**config.mk**
```make
export PLATFORM = ihp-sg13g2
export DESIGN_NAME = hyper_seq_ctrl
export DESIGN_NICKNAME = d
export VERILOG_FILES = /design/src/rtl/hyper_seq_ctrl.sv
export SDC_FILE = /design/constraint.sdc
export NUM_CORES = 1
export LEC_CHECK = 0
export BUFFER_PORTS_ARGS = -buffer_cell sg13g2_buf_4
export CAP_MARGIN = 10
export CORE_UTILIZATION = 35
export CTS_CLUSTER_SIZE = 6
export DETAILED_ROUTE_END_ITERATION = 8
export HOLD_SLACK_MARGIN = 0.02
export PLACE_DENSITY_LB_ADDON = 0.2
export REMOVE_ABC_BUFFERS = 1
export SETUP_SLACK_MARGIN = 0.5
export SLEW_MARGIN = 10
export SYNTH_ARGS = -nofsm -noshare
export SYNTH_HDL_FRONTEND = slang
export SYNTH_SLANG_ARGS = --single-unit
```
**constraint.sdc**
```tcl
create_clock -name clk -period 1.8 [get_ports clk]
set_clock_uncertainty 0.15 [all_clocks]
set_input_delay 0.36 -clock clk [delete_from_list [all_inputs] [get_ports clk]]
set_output_delay 0.36 -clock clk [all_outputs]
set_load 0.01 [all_outputs]
```
**src/rtl/hyper_seq_ctrl.sv**
```systemverilog
// hyper_seq_ctrl
// Sequencer for the f1/f2 capture path. A start request opens the capture
// window and one FRAME_LEN-word frame is counted from the pi_flag/pi_data
// stream. Words 0 and 1 are recorded, validated and ordered, then handed
// to a single consumer over a valid/ready handshake. Timeouts and invalid
// pairs cause bounded automatic retries. Sticky error flags latch when the
// retries run out.
//
// Ports:
//   clk, rst_n           clock, asynchronous active-low reset
//   start, abort         run request (IDLE/ERR only) and unconditional stop
//   pi_flag, pi_data     input word strobe and 32-bit word
//   cap_en               capture window enable to the datapath
//   busy                 high in every state except IDLE and ERR
//   out_valid, out_ready result handshake
//   out_f1, out_f2       smaller / larger parameter
//   err_timeout          final attempt timed out (sticky)
//   err_invalid          final attempt produced an invalid pair (sticky)
//   retry_cnt            retries used in the current or last run
module hyper_seq_ctrl #(
  parameter int FRAME_LEN = 1024,
  parameter int TIMEOUT   = 50_000_000,
  parameter int MAX_RETRY = 3
) (
  input  logic        clk,
  input  logic        rst_n,
  input  logic        start,
  input  logic        abort,
  input  logic        pi_flag,
  input  logic [31:0] pi_data,
  output logic        cap_en,
  output logic        busy,
  output logic        out_valid,
  input  logic        out_ready,
  output logic [31:0] out_f1,
  output logic [31:0] out_f2,
  output logic        err_timeout,
  output logic        err_invalid,
  output logic [3:0]  retry_cnt
);

  localparam int CNT_W = $clog2(FRAME_LEN) + 1;
  localparam int TMR_W = $clog2(TIMEOUT) + 1;

  localparam logic [CNT_W-1:0] LAST_WORD   = CNT_W'(FRAME_LEN - 1);
  localparam logic [TMR_W-1:0] TIMER_LAST  = TMR_W'(TIMEOUT - 1);
  localparam logic [3:0]       RETRY_LIMIT = 4'(MAX_RETRY);

  typedef enum logic [2:0] {
    IDLE,
    CAPTURE,
    CHECK,
    RESTART,
    PRESENT,
    ERR
  } state_t;

  state_t            state;
  logic [CNT_W-1:0]  word_cnt;
  logic [TMR_W-1:0]  timer;
  logic [31:0]       raw1;
  logic [31:0]       raw2;
  logic              frame_done;
  logic              pair_invalid;
  logic              retry_left;

  // The final word wins over a timeout that expires in the same cycle.
  assign frame_done   = (state == CAPTURE) && pi_flag && (word_cnt == LAST_WORD);
  assign pair_invalid = (raw1 == 32'd0) || (raw2 == 32'd0) || (raw1 == raw2);
  assign retry_left   = (retry_cnt < RETRY_LIMIT);

  always_ff @(posedge clk or negedge rst_n) begin
    if (!rst_n) begin
      state       <= IDLE;
      word_cnt    <= '0;
      timer       <= '0;
      raw1        <= '0;
      raw2        <= '0;
      cap_en      <= 1'b0;
      busy        <= 1'b0;
      out_valid   <= 1'b0;
      out_f1      <= '0;
      out_f2      <= '0;
      err_timeout <= 1'b0;
      err_invalid <= 1'b0;
      retry_cnt   <= '0;
    end else if (abort) begin
      // out_f1/out_f2 deliberately keep their last values.
      state       <= IDLE;
      word_cnt    <= '0;
      timer       <= '0;
      cap_en      <= 1'b0;
      busy        <= 1'b0;
      out_valid   <= 1'b0;
      err_timeout <= 1'b0;
      err_invalid <= 1'b0;
      retry_cnt   <= '0;
    end else begin
      case (state)
        IDLE, ERR: begin
          if (start) begin
            state       <= CAPTURE;
            word_cnt    <= '0;
            timer       <= '0;
            cap_en      <= 1'b1;
            busy        <= 1'b1;
            err_timeout <= 1'b0;
            err_invalid <= 1'b0;
            retry_cnt   <= '0;
          end
        end

        CAPTURE: begin
          timer <= timer + TMR_W'(1);
          if (pi_flag) begin
            word_cnt <= word_cnt + CNT_W'(1);
            if (word_cnt == '0)
              raw1 <= pi_data;
            if (word_cnt == CNT_W'(1))
              raw2 <= pi_data;
          end
          if (frame_done) begin
            state <= CHECK;
          end else if (timer == TIMER_LAST) begin
            cap_en <= 1'b0;
            if (retry_left) begin
              retry_cnt <= retry_cnt + 4'd1;
              state     <= RESTART;
            end else begin
              state       <= ERR;
              busy        <= 1'b0;
              err_timeout <= 1'b1;
            end
          end
        end

        // cap_en stays high here so a retry shows exactly one low cycle.
        CHECK: begin
          cap_en <= 1'b0;
          if (pair_invalid) begin
            if (retry_left) begin
              retry_cnt <= retry_cnt + 4'd1;
              state     <= RESTART;
            end else begin
              state       <= ERR;
              busy        <= 1'b0;
              err_invalid <= 1'b1;
            end
          end else begin
            out_f1    <= (raw1 < raw2) ? raw1 : raw2;
            out_f2    <= (raw1 < raw2) ? raw2 : raw1;
            out_valid <= 1'b1;
            state     <= PRESENT;
          end
        end

        // One low cycle of cap_en lets the datapath clear its frame counter.
        RESTART: begin
          word_cnt <= '0;
          timer    <= '0;
          cap_en   <= 1'b1;
          state    <= CAPTURE;
        end

        PRESENT: begin
          if (out_ready) begin
            out_valid <= 1'b0;
            busy      <= 1'b0;
            state     <= IDLE;
          end
        end

        default: begin
          state     <= IDLE;
          cap_en    <= 1'b0;
          busy      <= 1'b0;
          out_valid <= 1'b0;
        end
      endcase
    end
  end

endmodule

```
**ihp-sg13g2_excerpts/config.mk**
```make
# From ihp-sg13g2/config.mk (excerpt)
# The design's config.mk overrides what is set with ?=.
export DONT_USE_CELLS += \
sg13g2_lgcp_1 \
sg13g2_sighold \
sg13g2_slgcp_1 \
sg13g2_dfrbp_2
export IO_PLACER_V ?= Metal2
export IO_PLACER_H ?= Metal3
export MIN_ROUTING_LAYER    ?= Metal2
export MAX_ROUTING_LAYER    ?= Metal5
```
**ihp-sg13g2_excerpts/tech.lef**
```lef
# From ihp-sg13g2/lef/sg13g2_tech.lef (excerpt)
LAYER Metal1
  TYPE ROUTING ;
  DIRECTION HORIZONTAL ;
  PITCH 0.42 ;
  WIDTH 0.16 ;
END Metal1
LAYER Metal2
  TYPE ROUTING ;
  DIRECTION VERTICAL ;
  PITCH 0.48 ;
  WIDTH 0.20 ;
END Metal2
LAYER Metal3
  TYPE ROUTING ;
  DIRECTION HORIZONTAL ;
  PITCH 0.42 ;
  WIDTH 0.20 ;
END Metal3
LAYER Metal4
  TYPE ROUTING ;
  DIRECTION VERTICAL ;
  PITCH 0.48 ;
  WIDTH 0.20 ;
END Metal4
LAYER Metal5
  TYPE ROUTING ;
  DIRECTION HORIZONTAL ;
  PITCH 0.42 ;
  WIDTH 0.20 ;
END Metal5
# From ihp-sg13g2/lef/sg13g2_stdcell.lef (excerpt)
SITE CoreSite
  CLASS CORE ;
  SIZE 0.48 BY 3.78 ;
END CoreSite
```
**ihp-sg13g2_excerpts/setRC.tcl**
```tcl
# From ihp-sg13g2/setRC.tcl (excerpt)
# Resistance in kohm and capacitance in pF, per um of wire. Final timing uses extracted values instead.
set_layer_rc -layer Metal2 -resistance 2.53519E-03 -capacitance 1.69121E-04
set_layer_rc -layer Metal3 -resistance 1.54329E-03 -capacitance 1.82832E-04
set_layer_rc -layer Metal4 -resistance 6.31424E-04 -capacitance 1.66454E-04
set_layer_rc -layer Metal5 -resistance 6.84051E-04 -capacitance 8.57431E-05
set_wire_rc -signal -resistance 2.07259E-03 -capacitance 1.73072E-04
set_wire_rc -clock -resistance 2.48603E-03 -capacitance 1.44812E-04
```
**ihp-sg13g2_excerpts/cells.lib**
```liberty
/* Excerpt of the cell library that the flow read, with its values unchanged. It holds, for a
   selection of cell families, the type with the most instances after synthesis of run 1. It also
   covers part of the worst setup path after synthesis of run 1. Delay tables are given for some
   arcs of that path, cut to the rows and columns near its slews and loads. Of an arc's conditions,
   only those that set its delay on the path are kept. Further tables are examples, with their first
   few index points only. Other cells, attributes and tables are omitted. */
/* ihp-sg13g2/lib/sg13g2_stdcell_typ_1p20V_25C.lib */
library (sg13g2_stdcell_typ_1p20V_25C) {
  delay_model : table_lookup;
  capacitive_load_unit (1,pf);
  leakage_power_unit : "1pW";
  time_unit : "1ns";
  voltage_unit : "1V";
  input_threshold_pct_fall : 50;
  input_threshold_pct_rise : 50;
  nom_temperature : 25;
  nom_voltage : 1.2;
  output_threshold_pct_fall : 50;
  output_threshold_pct_rise : 50;
  slew_lower_threshold_pct_fall : 20;
  slew_lower_threshold_pct_rise : 20;
  slew_upper_threshold_pct_fall : 80;
  slew_upper_threshold_pct_rise : 80;
  operating_conditions (sg13g2_stdcell_typ_1p20V_25C) {
    process : 1;
    temperature : 25;
    voltage : 1.2;
  }
  power_lut_template (POWER_7x7ds1) {
    variable_1 : input_transition_time;
    variable_2 : total_output_net_capacitance;
  }
  lu_table_template (TIMING_DELAY_7x7ds1) {
    variable_1 : input_net_transition;
    variable_2 : total_output_net_capacitance;
  }
  power_lut_template (passive_POWER_7x1ds1) {
    variable_1 : input_transition_time;
  }
  cell (sg13g2_a21oi_1) {
    area : 9.072;
    pin (Y) {
      direction : "output";
      function : "!((A1*A2)+B1)";
      timing () {
        related_pin : "A2";
        timing_sense : negative_unate;
        timing_type : combinational;
        cell_fall (TIMING_DELAY_7x7ds1) {
          index_1 ("0.0186, 0.0966");
          index_2 ("0.001, 0.0234, 0.039");
          values ( \
            "0.0437264, 0.138243, 0.202253", \
            "0.0725252, 0.175583, 0.240124" \
          );
        }
      }
    }
    pin (A1) {
      direction : "input";
      capacitance : 0.00301392;
    }
    pin (A2) {
      direction : "input";
      capacitance : 0.00304949;
    }
    pin (B1) {
      direction : "input";
      capacitance : 0.00287829;
    }
  }
  cell (sg13g2_and3_1) {
    area : 12.7008;
    pin (X) {
      direction : "output";
      function : "(A*B*C)";
      timing () {
        related_pin : "C";
        timing_sense : positive_unate;
        timing_type : combinational;
        cell_rise (TIMING_DELAY_7x7ds1) {
          index_1 ("0.0186, 0.0966");
          index_2 ("0.001, 0.0234, 0.039");
          values ( \
            "0.102966, 0.178324, 0.22243", \
            "0.132, 0.208011, 0.252019" \
          );
        }
      }
    }
    pin (A) {
      direction : "input";
      capacitance : 0.00253572;
    }
    pin (B) {
      direction : "input";
      capacitance : 0.00251441;
    }
    pin (C) {
      direction : "input";
      capacitance : 0.00252248;
    }
  }
  cell (sg13g2_and4_2) {
    area : 16.3296;
    pin (X) {
      direction : "output";
      function : "(A*B*C*D)";
      timing () {
        related_pin : "D";
        timing_sense : positive_unate;
        timing_type : combinational;
        cell_rise (TIMING_DELAY_7x7ds1) {
          index_1 ("0.0186, 0.0966, 0.174");
          index_2 ("0.001, 0.0468, 0.078");
          values ( \
            "0.16799, 0.266941, 0.314442", \
            "0.1966, 0.295924, 0.343739", \
            "0.218312, 0.318436, 0.366087" \
          );
        }
      }
    }
    pin (A) {
      direction : "input";
      capacitance : 0.00237367;
    }
    pin (B) {
      direction : "input";
      capacitance : 0.00249258;
    }
    pin (C) {
      direction : "input";
      capacitance : 0.00249039;
    }
    pin (D) {
      direction : "input";
      capacitance : 0.0024971;
    }
  }
  cell (sg13g2_buf_4) {
    area : 14.5152;
    pin (X) {
      direction : "output";
      function : "A";
      timing () {
        related_pin : "A";
        timing_sense : positive_unate;
        timing_type : combinational;
        cell_rise (TIMING_DELAY_7x7ds1) {
          index_1 ("0.0186, 0.0966");
          index_2 ("0.001, 0.0936");
          values ( \
            "0.0708627, 0.146472", \
            "0.112562, 0.189354" \
          );
        }
      }
    }
    pin (A) {
      direction : "input";
      capacitance : 0.00370215;
    }
  }
  cell (sg13g2_dfrbpq_1) {
    area : 48.9888;
    cell_leakage_power : 510.516;
    pin (Q) {
      direction : "output";
      function : "IQ";
      timing () {
        related_pin : "CLK";
        timing_sense : non_unate;
        timing_type : rising_edge;
        cell_rise (TIMING_DELAY_7x7ds1) {
          index_1 ("0.0186, 0.0966");
          index_2 ("0.001, 0.0234");
          values ( \
            "0.156312, 0.221556", \
            "0.193883, 0.259702" \
          );
        }
      }
    }
    pin (CLK) {
      direction : "input";
      capacitance : 0.00276968;
      internal_power () {
        rise_power (passive_POWER_7x1ds1) {
          index_1 ("0.0186, 0.0966");
          values ( \
            "0.0110468, 0.0106605" \
          );
        }
      }
    }
    pin (D) {
      direction : "input";
      capacitance : 0.00141962;
    }
    pin (RESET_B) {
      direction : "input";
      capacitance : 0.00508666;
    }
    ff (IQ,IQN) {
      clear : "RESET_B'";
      clocked_on : "CLK";
      next_state : "D";
    }
  }
  cell (sg13g2_mux2_1) {
    area : 18.144;
    cell_leakage_power : 246.339;
    pin (X) {
      direction : "output";
      function : "(!S*A0)+(S*A1)";
      internal_power () {
        related_pin : "S";
        rise_power (POWER_7x7ds1) {
          index_1 ("0.0186, 0.0966, 0.174");
          index_2 ("0.001, 0.0234, 0.039");
          values ( \
            "0.00907677, 0.00945737, 0.00948487", \
            "0.00898543, 0.00934673, 0.00940513", \
            "0.00895423, 0.00924473, 0.00930633" \
          );
        }
      }
    }
    pin (A0) {
      direction : "input";
      capacitance : 0.00278055;
    }
    pin (A1) {
      direction : "input";
      capacitance : 0.00288461;
    }
    pin (S) {
      direction : "input";
      capacitance : 0.00505031;
    }
  }
  cell (sg13g2_nand2_1) {
    area : 7.2576;
    cell_leakage_power : 81.2456;
    pin (Y) {
      direction : "output";
      function : "!(A*B)";
    }
    pin (A) {
      direction : "input";
      capacitance : 0.00288593;
    }
    pin (B) {
      direction : "input";
      capacitance : 0.00297812;
    }
  }
  cell (sg13g2_o21ai_1) {
    area : 9.072;
    cell_leakage_power : 126.64;
    pin (Y) {
      direction : "output";
      function : "!((A1+A2)*B1)";
      timing () {
        related_pin : "A2";
        timing_sense : negative_unate;
        timing_type : combinational;
        cell_rise (TIMING_DELAY_7x7ds1) {
          index_1 ("0.0186, 0.0966");
          index_2 ("0.001, 0.0234, 0.039");
          values ( \
            "0.0584838, 0.216364, 0.323736", \
            "0.0878974, 0.251992, 0.359716" \
          );
        }
      }
      timing () {
        related_pin : "B1";
        timing_sense : negative_unate;
        timing_type : combinational;
        when : "(!A1 * A2)";
        cell_fall (TIMING_DELAY_7x7ds1) {
          index_1 ("0.0186, 0.0966");
          index_2 ("0.001, 0.0234");
          values ( \
            "0.0305325, 0.125421", \
            "0.0513187, 0.164905" \
          );
        }
      }
    }
    pin (A1) {
      direction : "input";
      capacitance : 0.00337155;
    }
    pin (A2) {
      direction : "input";
      capacitance : 0.0033406;
    }
    pin (B1) {
      direction : "input";
      capacitance : 0.00320963;
    }
  }
}
```
# ---- Cells and area after synthesis of run 1, for the excerpt's cell types
# cell count area_um2
set synth_cell_usage {}
lappend synth_cell_usage {mux2_1 186 3374.8}
lappend synth_cell_usage {dfrbpq_1 178 8720.0}
lappend synth_cell_usage {o21ai_1 68 616.9}
lappend synth_cell_usage {nand2_1 55 399.2}
lappend synth_cell_usage {a21oi_1 24 217.7}
lappend synth_cell_usage {buf_4 13 188.7}
lappend synth_cell_usage {and3_1 4 50.8}
lappend synth_cell_usage {and4_2 2 32.7}
lappend synth_cell_usage {{types not in the excerpt (27)} 370 4040.5}
lappend synth_cell_usage {{all cells} 900 17641.3}

# ---- Worst setup path after synthesis of run 1, arc by arc
# OpenSTA, ideal clock, no wires.
dict set report synth_launch {
  path_kind {register to register}
  launch_clk_at_ns 0.0000
}
# cell pins edges in_slew_ns fanout load_cap_pF arc_delay_ns
set synth_arcs {}
lappend synth_arcs {dfrbpq_1 {CLK -> Q} {rise -> rise} 0.0000 1 0.0087 0.1698}
lappend synth_arcs {buf_8 {A -> X} {rise -> rise} 0.0467 6 0.0186 0.0764}
lappend synth_arcs {and4_1 {B -> X} {rise -> rise} 0.0242 1 0.0039 0.1403}
lappend synth_arcs {buf_4 {A -> X} {rise -> rise} 0.0422 5 0.0154 0.0953}
lappend synth_arcs {and4_2 {D -> X} {rise -> rise} 0.0337 1 0.0039 0.1797}
lappend synth_arcs {buf_4 {A -> X} {rise -> rise} 0.0438 6 0.0180 0.0983}
lappend synth_arcs {and3_1 {C -> X} {rise -> rise} 0.0362 1 0.0087 0.1355}
lappend synth_arcs {buf_8 {A -> X} {rise -> rise} 0.0572 8 0.0247 0.0839}
lappend synth_arcs {and3_1 {C -> X} {rise -> rise} 0.0275 3 0.0092 0.1340}
lappend synth_arcs {and2_1 {B -> X} {rise -> rise} 0.0562 3 0.0097 0.1127}
lappend synth_arcs {a21oi_1 {A2 -> Y} {rise -> fall} 0.0533 1 0.0032 0.0660}
lappend synth_arcs {o21ai_1 {A2 -> Y} {fall -> rise} 0.0465 1 0.0033 0.0854}
lappend synth_arcs {o21ai_1 {B1 -> Y} {rise -> fall} 0.0732 1 0.0014 0.0472}
dict set report synth_path_end {
  t_arrival_ns 1.4245
  required_ns 1.5279
  setup_slack_ns 0.1034
}

==> results of run 1 <==
-- final cells by class --
type	instances	area [µm²]	area share [%]
sequential	178	8750	36.1
clock buffer	49	1500	6.21
timing repair buffer	412	5970	24.7
inverter	32	180	0.742
multi-input combinational	594	7730	31.9
clock inverter	14	76.2	0.315
-- metrics by stage --
| step | utilization [%] | setup TNS [ns] | hold slack (ns) |
|---|---|---|---|
| 6_report | 48.4 | -2.94 | 0.0448 |
| 3_3_place_gp | 39.6 | -6.31 | 0.130 |
| 3_5_place_dp | 39.6 | -9.81 | 0.133 |
| 4_1_cts | 47.2 | -2.46 | 0.0204 |
| 2_1_floorplan | - | -183.66 | 0.118 |
| 5_1_grt | 48.4 | -12.43 | 0.0215 |
-- cell usage in the layout (no fill, tap or decap), types with 19 or more instances in the layout --
master	count
dlygate4sd3_1	29
buf_4	115
nand2_2	23
buf_16	46
o21ai_1	68
dfrbpq_2	19
buf_1	157
nor4_1	20
nand3_1	24
nand2_1	35
inv_1	45
xor2_1	27
mux2_1	186
buf_8	74
nor2_1	31
buf_2	40
dfrbpq_1	159
-- worst max-delay path: stages (launching register included) --
cell and delay, ns:
dfrbpq_2 0.19, xor2_1 0.11, nor4_2 0.18, nand4_1 0.21
buf_4 0.14, nor2_2 0.05, nand3_1 0.08, nand4_1 0.07
buf_2 0.11, buf_8 0.10, buf_8 0.09, mux2_1 0.16
mux2_1 0.11
-- kinds of logic (layout without fill, tap and decap cells) --
logic type             after synthesis  after routing  share of synthesized area, %
AND/OR/NAND/NOR                    254            254                          13.3
AO/OA/AOI/OAI                      111            111                          6.12
multiplexers                       186            186                          19.1
buffers and inverters              128            507                          8.46
XOR/XNOR                            43             43                          3.54
flip-flops                         178            178                          49.4
-- routing by layer --
layer	wire length, µm	vias up	part of all wire [%]
Metal5	2	-	0.0055
Metal2	18500	3372	51
Metal4	754	2	2.1
Metal1	-	4000	-
Metal3	16800	105	46
-- what timing repair did --
| action | in CTS | in global routing |
|---|---|---|
| setup buffers | 57 | 19 |
| gates resized for setup | 187 | 50 |
| pin swaps | 60 | 41 |
| hold endpoints to repair | 49 | 2 |
| endpoints found under the setup margin | 178 | 178 |
| hold buffers | 27 | 2 |
-- power groups by stage --
stage | sequential [µW] | clock [µW] | combinational (µW)
global route | 7930 | 4210 | 7990
detailed placement | 7840 | 0 | 6060
global placement | 7840 | 0 | 6040
CTS | 7800 | 4030 | 7050
finish | 7790 | 3970 | 7400
floorplan | 8180 | 0 | 3060
-- flip-flops by register name, indices dropped and copies added, names as in the netlist --
| register | flops |
|---|---|
| raw1 | 32 |
| out_valid | 1 |
| retry_cnt | 4 |
| err_invalid | 1 |
| cap_en | 1 |
| err_timeout | 1 |
| word_cnt | 11 |
| out_f2 | 32 |
| busy | 1 |
| timer | 27 |
| out_f1 | 32 |
| state | 3 |
| raw2 | 32 |
-- path summary, 6_finish.rpt --
check	end	slack, ns	startpoint
max in group asynchronous	raw1[3]	0.93	rst_n
worst min-delay path	raw1[30]	0.04	pi_data[30]
min in group asynchronous	raw2[28]	0.16	rst_n
worst max-delay path	out_f2[13]	-0.07	raw2[25]
worst min register to register	err_invalid	0.14	err_invalid
worst max register to register	out_f2[13]	-0.07	raw2[25]
==> flow_summary_export.csv, run 1 <==
group,metric,value,unit
logic_synthesis,synth_top_area_share,49.4,%
layout,postLayoutCellArea,24200,µm²
global_route,antenna_found_initial,0,
sta,slew_headroom,87.6,%
floorplanning,die_y,260,µm
detailed_routing,wl_per_cell,28.2,µm
layout,diodes,0,
run_status,outcome,"finished with violations",
detailed_routing,drtIter0Drc,289,
power_and_ir_drop,vdd_drop_max,16.7,mV
power_and_ir_drop,p_clk_share,20.7,%
min_path,hold_class,"input port to flip-flop",
run_status,violations,"max-fanout violations, negative setup slack",
sta,rsz0062_at_grt,"yes",
placed_design,port_buffers,110,
sta,period_needed,1.87,ns
placed_design,pre_cts_slack,-0.198,ns
power_and_ir_drop,switching_share,24.8,%
floorplanning,core_area,50000,µm²
detailed_routing,viasPerCell,5.85,
clock_network,root_buffer,"buf_8",
floorplanning,pin_count,111,
detailed_routing,num_vias,7479,
floorplanning,dieWidth,260,µm
detailed_routing,firstDrtPassIters,4,
power_and_ir_drop,power_density,791,nW/µm²
sta,tightest_slew,0.312,ns
global_route,use_metal4,0.153,%
clock_network,ctsLongestPathBuffers,3,
sta,fmax,0.535,GHz
power_and_ir_drop,p_leak,1.84,µW
clock_network,htree_levels,5,
worst_setup_path,worstPathRequired,1.91,ns
global_route,grtUsageTotal,7.02,%
floorplanning,num_tap_cells,0,
logic_synthesis,netlist_instances,900,
min_path,whs_path_depth,2,
power_and_ir_drop,power.total,19200,µW
logic_synthesis,synth_cell_types,35,
logic_synthesis,synth_most_common_cell,"mux2_1",
logic_synthesis,yosysWarnings,1,
sta,drv_fanout,1,
clock_network,cts_tree,"built",
layout,nFillCells,2778,
worst_setup_path,critPathArrivalTime,1.97,ns
power_and_ir_drop,internal-power,14400,µW
placed_design,dpl.cell_count,1111,
placed_design,post-dp-hpwl,26800,µm
worst_setup_path,cp_max_fo,8,
placed_design,gp_congestion,0.507,
logic_synthesis,syn_area,17600,µm²
worst_setup_path,critPathLaunchType,"flip-flop",
sta,post-route-period-util,104,%
logic_synthesis,synth_area_per_cell,19.6,µm²
logic_synthesis,netlist_top_cells_area,"dfrbpq_1 (49%), mux2_1 (19%), o21ai_1 (3.5%)",
layout,final_cells,1279,
power_and_ir_drop,comb_power_share,38.6,%
floorplanning,die-area,67300,µm²
worst_setup_path,critical_path_class,"flip-flop to flip-flop",
layout,final_layout_size_suffix_gt1_share,29.1,%
global_route,grt_max_degree,17,
logic_synthesis,synth_flop_cell,"dfrbpq_1",
global_route,metal2_usage,16.5,%
worst_setup_path,end_kind,"flip-flop",
detailed_routing,postRouteAntennaNets,0,
logic_synthesis,yosysSeqAreaShare,49.4,%
clock_network,cts_inserted_buffers,49,
sta,setup_viol,67,
detailed_routing,routed_wl,36100,µm
power_and_ir_drop,pwr-share-seq,40.7,%
sta,finalWorstSetupSlack,-0.0688,ns
detailed_routing,drc_errors,0,
logic_synthesis,synth_area_leader_cell,"dfrbpq_1",
layout,syn2layout_area_growth,37.3,%
global_route,first_global_vias,7985,
sta,finalHoldViolations,0,
flow_run,maxCapViolCount,0,
logic_synthesis,synth_commonest_cells,"mux2_1 (186), dfrbpq_1 (178), o21ai_1 (68)",
placed_design,placed_cell_area,19800,µm²
clock_network,cts_sinks,178,
logic_synthesis,synth-seq-cells,178,
global_route,grt_pass1_wl,55500,µm
global_route,gr-total-overflow,0,
clock_network,clk_latency,0.38,ns
layout,nets,1305,
clock_network,path_clk_slew,0.03,ns
worst_setup_path,ff2ff_path_depth,12,
floorplanning,rows,59,
sta,slew_violations,0,
global_route,use_metal3,11.8,%
power_and_ir_drop,p_sw,4750,µW
global_route,grt-busiest-layer,"Metal2",
floorplanning,initial_core_util,35.3,%
(Power assumes the default switching activity.)
==> run 2, diff against run 1 <==
Settings changed: RECOVER_POWER set to 25.
==> flow_summary_export.csv, run 2 (same netlist as run 1, synthesis figures left out) <==
group,metric,value,unit
sta,fmax,0.536,GHz
clock_network,cts_tree,"built",
global_route,grt_pass1_wl,55500,µm
floorplanning,pin_count,111,
floorplanning,rows,59,
sta,finalWorstSetupSlack,-0.0656,ns
power_and_ir_drop,vdd_drop_max,16.6,mV
placed_design,post-dp-hpwl,26800,µm
placed_design,pre_cts_slack,-0.198,ns
sta,slew_headroom,88.2,%
global_route,first_global_vias,7985,
detailed_routing,wl_metal3,16800,µm
global_route,grtUsageTotal,7.02,%
run_status,outcome,"finished with violations",
detailed_routing,routed_wl,36100,µm
floorplanning,dieWidth,260,µm
detailed_routing,wl_metal2,18600,µm
layout,layout_common_cells,"mux2_1 (186), buf_1 (165), dfrbpq_1 (159)",
detailed_routing,firstDrtPassIters,4,
worst_setup_path,path_buf_inv,4,
floorplanning,die_y,260,µm
clock_network,clk_latency,0.38,ns
layout,diodes,0,
global_route,grt_max_degree,17,
sta,hold-worst-slack,0.0441,ns
power_and_ir_drop,p_leak,1.84,µW
sta,drv_fanout,1,
global_route,antenna_found_initial,0,
detailed_routing,postRouteAntennaNets,0,
worst_setup_path,critical_path_class,"flip-flop to flip-flop",
sta,period_needed,1.87,ns
sta,tightest_slew,0.296,ns
detailed_routing,drc_errors,0,
worst_setup_path,worstPathRequired,1.91,ns
sta,rsz0062_at_grt,"yes",
detailed_routing,wl_per_cell,28.2,µm
placed_design,dpl.cell_count,1111,
detailed_routing,viasPerCell,5.84,
sta,slew_violations,0,
sta,setup_viol,67,
layout,final_cells,1279,
floorplanning,initial_core_util,35.3,%
sta,finalHoldViolations,0,
layout,final_layout_size_suffix_gt1_share,28.5,%
global_route,use_metal4,0.153,%
run_status,violations,"max-fanout violations, negative setup slack",
sta,post-route-period-util,104,%
worst_setup_path,slowest_stage,"nand4_1",
global_route,grt-busiest-layer,"Metal2",
global_route,use_metal3,11.8,%
power_and_ir_drop,power.total,19200,µW
detailed_routing,dr_wl_metal4,725,µm
worst_setup_path,cp_max_fo,8,
layout,layout_commonest_cell,"mux2_1",
worst_setup_path,critPathArrivalTime,1.97,ns
detailed_routing,num_vias,7471,
global_route,metal2_usage,16.5,%
layout,nets,1305,
detailed_routing,drtIter0Drc,285,
worst_setup_path,critPathLaunchType,"flip-flop",
floorplanning,num_tap_cells,0,
global_route,gr-total-overflow,0,
power_and_ir_drop,power_density,793,nW/µm²
min_path,hold_class,"input port to flip-flop",
clock_network,cts_sinks,178,
clock_network,cts_inserted_buffers,49,
flow_run,maxCapViolCount,0,
worst_setup_path,crit_family,"simple AND/OR/NAND/NOR gates",
worst_setup_path,path_cells,"xor2_1 > nor4_2 > nand4_1 > buf_4 > nor2_2 > nand3_1 > nand4_1 > buf_2 > buf_8 > buf_8 > mux2_1 > mux2_1",
clock_network,root_buffer,"buf_8",
floorplanning,core_area,50000,µm²
worst_setup_path,end_kind,"flip-flop",
layout,syn2layout_area_growth,36.9,%
placed_design,port_buffers,110,
clock_network,path_clk_slew,0.03,ns
clock_network,ctsLongestPathBuffers,3,
worst_setup_path,cp_slowest_stage_delay,0.21,ns
layout,fin_util,48.3,%
placed_design,gp_congestion,0.507,
floorplanning,die-area,67300,µm²
clock_network,htree_levels,5,
==> run 2: changes by cell type in the layout (fill, tap and decap cells not counted) <==
cell	delta
buf_8	-3
buf_1	+8
buf_4	-1
buf_2	-4
==> run 2: path summary, 6_finish.rpt <==
check                                 start          end  slack, ns  cells past startpoint
max in group asynchronous             rst_n      raw2[8]       0.55                      4
worst max-delay path               raw2[25]   out_f2[13]      -0.07                     12
worst min register to register  err_invalid  err_invalid       0.14                      2
worst max register to register     raw2[25]   out_f2[13]      -0.07                     12
min in group asynchronous             rst_n     raw2[31]       0.37                      2
worst min-delay path            pi_data[30]     raw1[30]       0.04                      2
==> run 2: timing repair <==
action / in CTS / in global routing
pin swaps: 60 / 41
hold endpoints to repair: 49 / 2
setup endpoints to repair: 178 / 178
hold buffers: 27 / 2
setup buffers: 57 / 19
gates resized for setup: 187 / 50
==> run 2: layer usage <==
metal / vias up / share of wire [%]
Metal1: 4005 / -
Metal2: 3367 / 52
Metal4: 0 / 2.0
Metal5: - / 0
Metal3: 99 / 46
==> run 2: metrics by stage <==
step	TNS (ns)	area, µm²
6_report	-2.70	24200
5_1_grt	-12.43	24200
4_1_cts	-2.46	23600
3_5_place_dp	-9.81	19800
3_3_place_gp	-6.31	19800
2_1_floorplan	-183.66	16300
==> run 2: final cells by class <==
class                   count  area, µm²
clock buffers              49       1500
multi-input cells         594       7730
flip-flops and latches    178       8750
inverters                  32        180
repair buffers            412       5910
fillers                  2782      25800
clock inverters            14       76.2
==> run 2: where the power goes <==
group / internal, µW / switching (µW) / total (µW)
registers: 7140 / 657 / 7790
clock network: 2660 / 1310 / 3970
logic: 4610 / 2790 / 7390
total: 14400 / 4750 / 19200
==> run 3, diff against run 2 <==
Settings changed: CORE_UTILIZATION 35 to 36.
==> flow_summary_export.csv, run 3 (same netlist as run 1, synthesis figures left out) <==
group,metric,value,unit
detailed_routing,firstDrtPassIters,6,
run_status,outcome,"finished with violations",
power_and_ir_drop,p_leak,1.76,µW
global_route,grtUsageTotal,7.32,%
detailed_routing,wl_per_cell,28.5,µm
worst_setup_path,slowest_stage,"dfrbpq_1",
worst_setup_path,worstPathRequired,1.91,ns
global_route,antenna_found_initial,0,
power_and_ir_drop,power.total,18700,µW
detailed_routing,drc_errors,0,
clock_network,clk_latency,0.38,ns
worst_setup_path,end_kind,"flip-flop",
min_path,hold_class,"input port to flip-flop",
power_and_ir_drop,p_sw,4730,µW
floorplanning,core_area,48400,µm²
placed_design,post-dp-hpwl,27200,µm
layout,nFillCells,2681,
sta,tightest_slew,0.249,ns
detailed_routing,routed_wl,36600,µm
run_status,violations,"max-fanout violations, negative setup slack",
power_and_ir_drop,internal-power,14000,µW
sta,fmax,0.554,GHz
worst_setup_path,cp_max_fo,6,
layout,multi_input_comb_area,7730,µm²
clock_network,cts_tree,"built",
layout,syn2layout_area_growth,34.3,%
sta,setup_viol,2,
flow_run,maxCapViolCount,0,
worst_setup_path,crit_family,"simple AND/OR/NAND/NOR gates",
placed_design,dpl.cell_count,1117,
detailed_routing,viasPerCell,5.87,
layout,final_cells,1285,
layout,diodes,0,
worst_setup_path,path_buf_inv,3,
layout,layout_common_cells,"mux2_1 (186), buf_1 (186), dfrbpq_1 (154)",
power_and_ir_drop,comb_power_share,37.4,%
worst_setup_path,cp_slowest_stage_delay,0.19,ns
power_and_ir_drop,power_density,789,nW/µm²
floorplanning,pin_count,111,
clock_network,root_buffer,"buf_8",
clock_network,cts_sinks,178,
clock_network,htree_levels,5,
floorplanning,rows,58,
floorplanning,die-area,65700,µm²
sta,finalWorstSetupSlack,-0.00573,ns
global_route,gr-total-overflow,0,
sta,drv_fanout,1,
sta,slew_violations,0,
power_and_ir_drop,p_clk_share,21.2,%
clock_network,cts_inserted_buffers,49,
layout,seqCellArea,8760,µm²
worst_setup_path,path_cells,"xor2_1 > nor4_2 > nand4_1 > buf_2 > nor3_2 > o21ai_1 > nand4_1 > buf_4 > buf_1 > mux2_1 > mux2_1",
global_route,grt_pass1_wl,55400,µm
layout,nets,1311,
clock_network,ctsLongestPathBuffers,3,
detailed_routing,num_vias,7540,
power_and_ir_drop,pwr-share-seq,41.4,%
worst_setup_path,critPathLaunchType,"flip-flop",
sta,post-route-period-util,100,%
power_and_ir_drop,switching_share,25.3,%
global_route,first_global_vias,7884,
detailed_routing,postRouteAntennaNets,0,
floorplanning,num_tap_cells,0,
worst_setup_path,critical_path_class,"flip-flop to flip-flop",
sta,rsz0062_at_grt,"yes",
floorplanning,initial_core_util,36.4,%
sta,slew_headroom,90.1,%
global_route,grt_max_degree,17,
floorplanning,die_y,256,µm
power_and_ir_drop,vdd_drop_max,12.4,mV
worst_setup_path,critPathArrivalTime,1.92,ns
clock_network,path_clk_slew,0.03,ns
layout,final_layout_size_suffix_gt1_share,27.3,%
sta,finalHoldViolations,0,
placed_design,gp_congestion,0.491,
floorplanning,dieWidth,256,µm
sta,period_needed,1.81,ns
detailed_routing,drtIter0Drc,340,
placed_design,port_buffers,110,
[run 3: cell count changes in the layout (fill, tap and decap cells not counted), sizes merged]
cell	before	now
buf	432	438
[run 3: final timing paths]
check,start,end,slack (ns),depth (start not counted)
max in group asynchronous,rst_n,retry_cnt[2],0.60,4
setup reg to reg,raw2[29],out_f2[21],-0.006,11
hold reg to reg,timer[26],timer[26],0.14,2
min in group asynchronous,rst_n,raw1[26],0.18,1
setup / recovery,raw2[29],out_f2[21],-0.006,11
hold / removal,pi_data[30],raw2[30],0.04,2
[run 3: worst register-to-register path, stage delays in order (launching register included)]
cell and delay, ns:
dfrbpq_1 0.19, xor2_1 0.12, nor4_2 0.17, nand4_1 0.16, buf_2 0.12, nor3_2 0.09
o21ai_1 0.07, nand4_1 0.08, buf_4 0.16, buf_1 0.10, mux2_1 0.18, mux2_1 0.12
[run 3: timing repair]
action | 4_1_cts | 5_1_grt
hold buffers | 25 | 4
endpoints found under the setup margin | 177 | 178
setup buffers | 44 | 32
hold endpoints to repair | 40 | 7
resized for setup | 135 | 50
pin swaps | 52 | 38
[run 3: per-stage QoR]
stage | utilization, % | hold WS (ns) | area [µm²] | TNS, ns | setup WS (ns)
floorplan | - | 0.118 | 16300 | -183.66 | -2.29
global placement | 40.9 | 0.131 | 19800 | -0.785 | -0.0594
detailed placement | 40.9 | 0.137 | 19800 | -2.14 | -0.0787
CTS | 47.8 | 0.0208 | 23100 | -0.00611 | -0.00611
global route | 49.0 | 0.0292 | 23700 | -5.50 | -0.113
finish | 49.0 | 0.0446 | 23700 | -0.0105 | -0.00573
[run 3: area by class of cell]
cell class                 instances  share of cell area (%)
clock buffer                      49                    6.35
multi-input combinational        594                    32.6
clock inverter                    14                   0.322
sequential                       178                    37.0
timing repair buffer             418                    23.0
inverter                          32                   0.743
[run 3: power by group through the flow]
stage / Clock [µW] / Sequential [µW] / Combinational (µW)
finish: 3960 / 7750 / 6990
global route: 4210 / 7880 / 7570
CTS: 4010 / 7760 / 6840
detailed placement: 0 / 7790 / 6240
global placement: 0 / 7790 / 6220
floorplan: 0 / 8180 / 3060
[run 3: metal layers]
layer   part of all wire (%)  vias to the layer above  global-route usage (%)  wire, µm
Metal1                     -                     4017                       -         -
Metal2                    53                     3414                    17.6     19200
Metal3                    46                      109                    12.2     16700
Metal4                   1.8                        0                       0       649
Metal5                     0                        -                       0         0
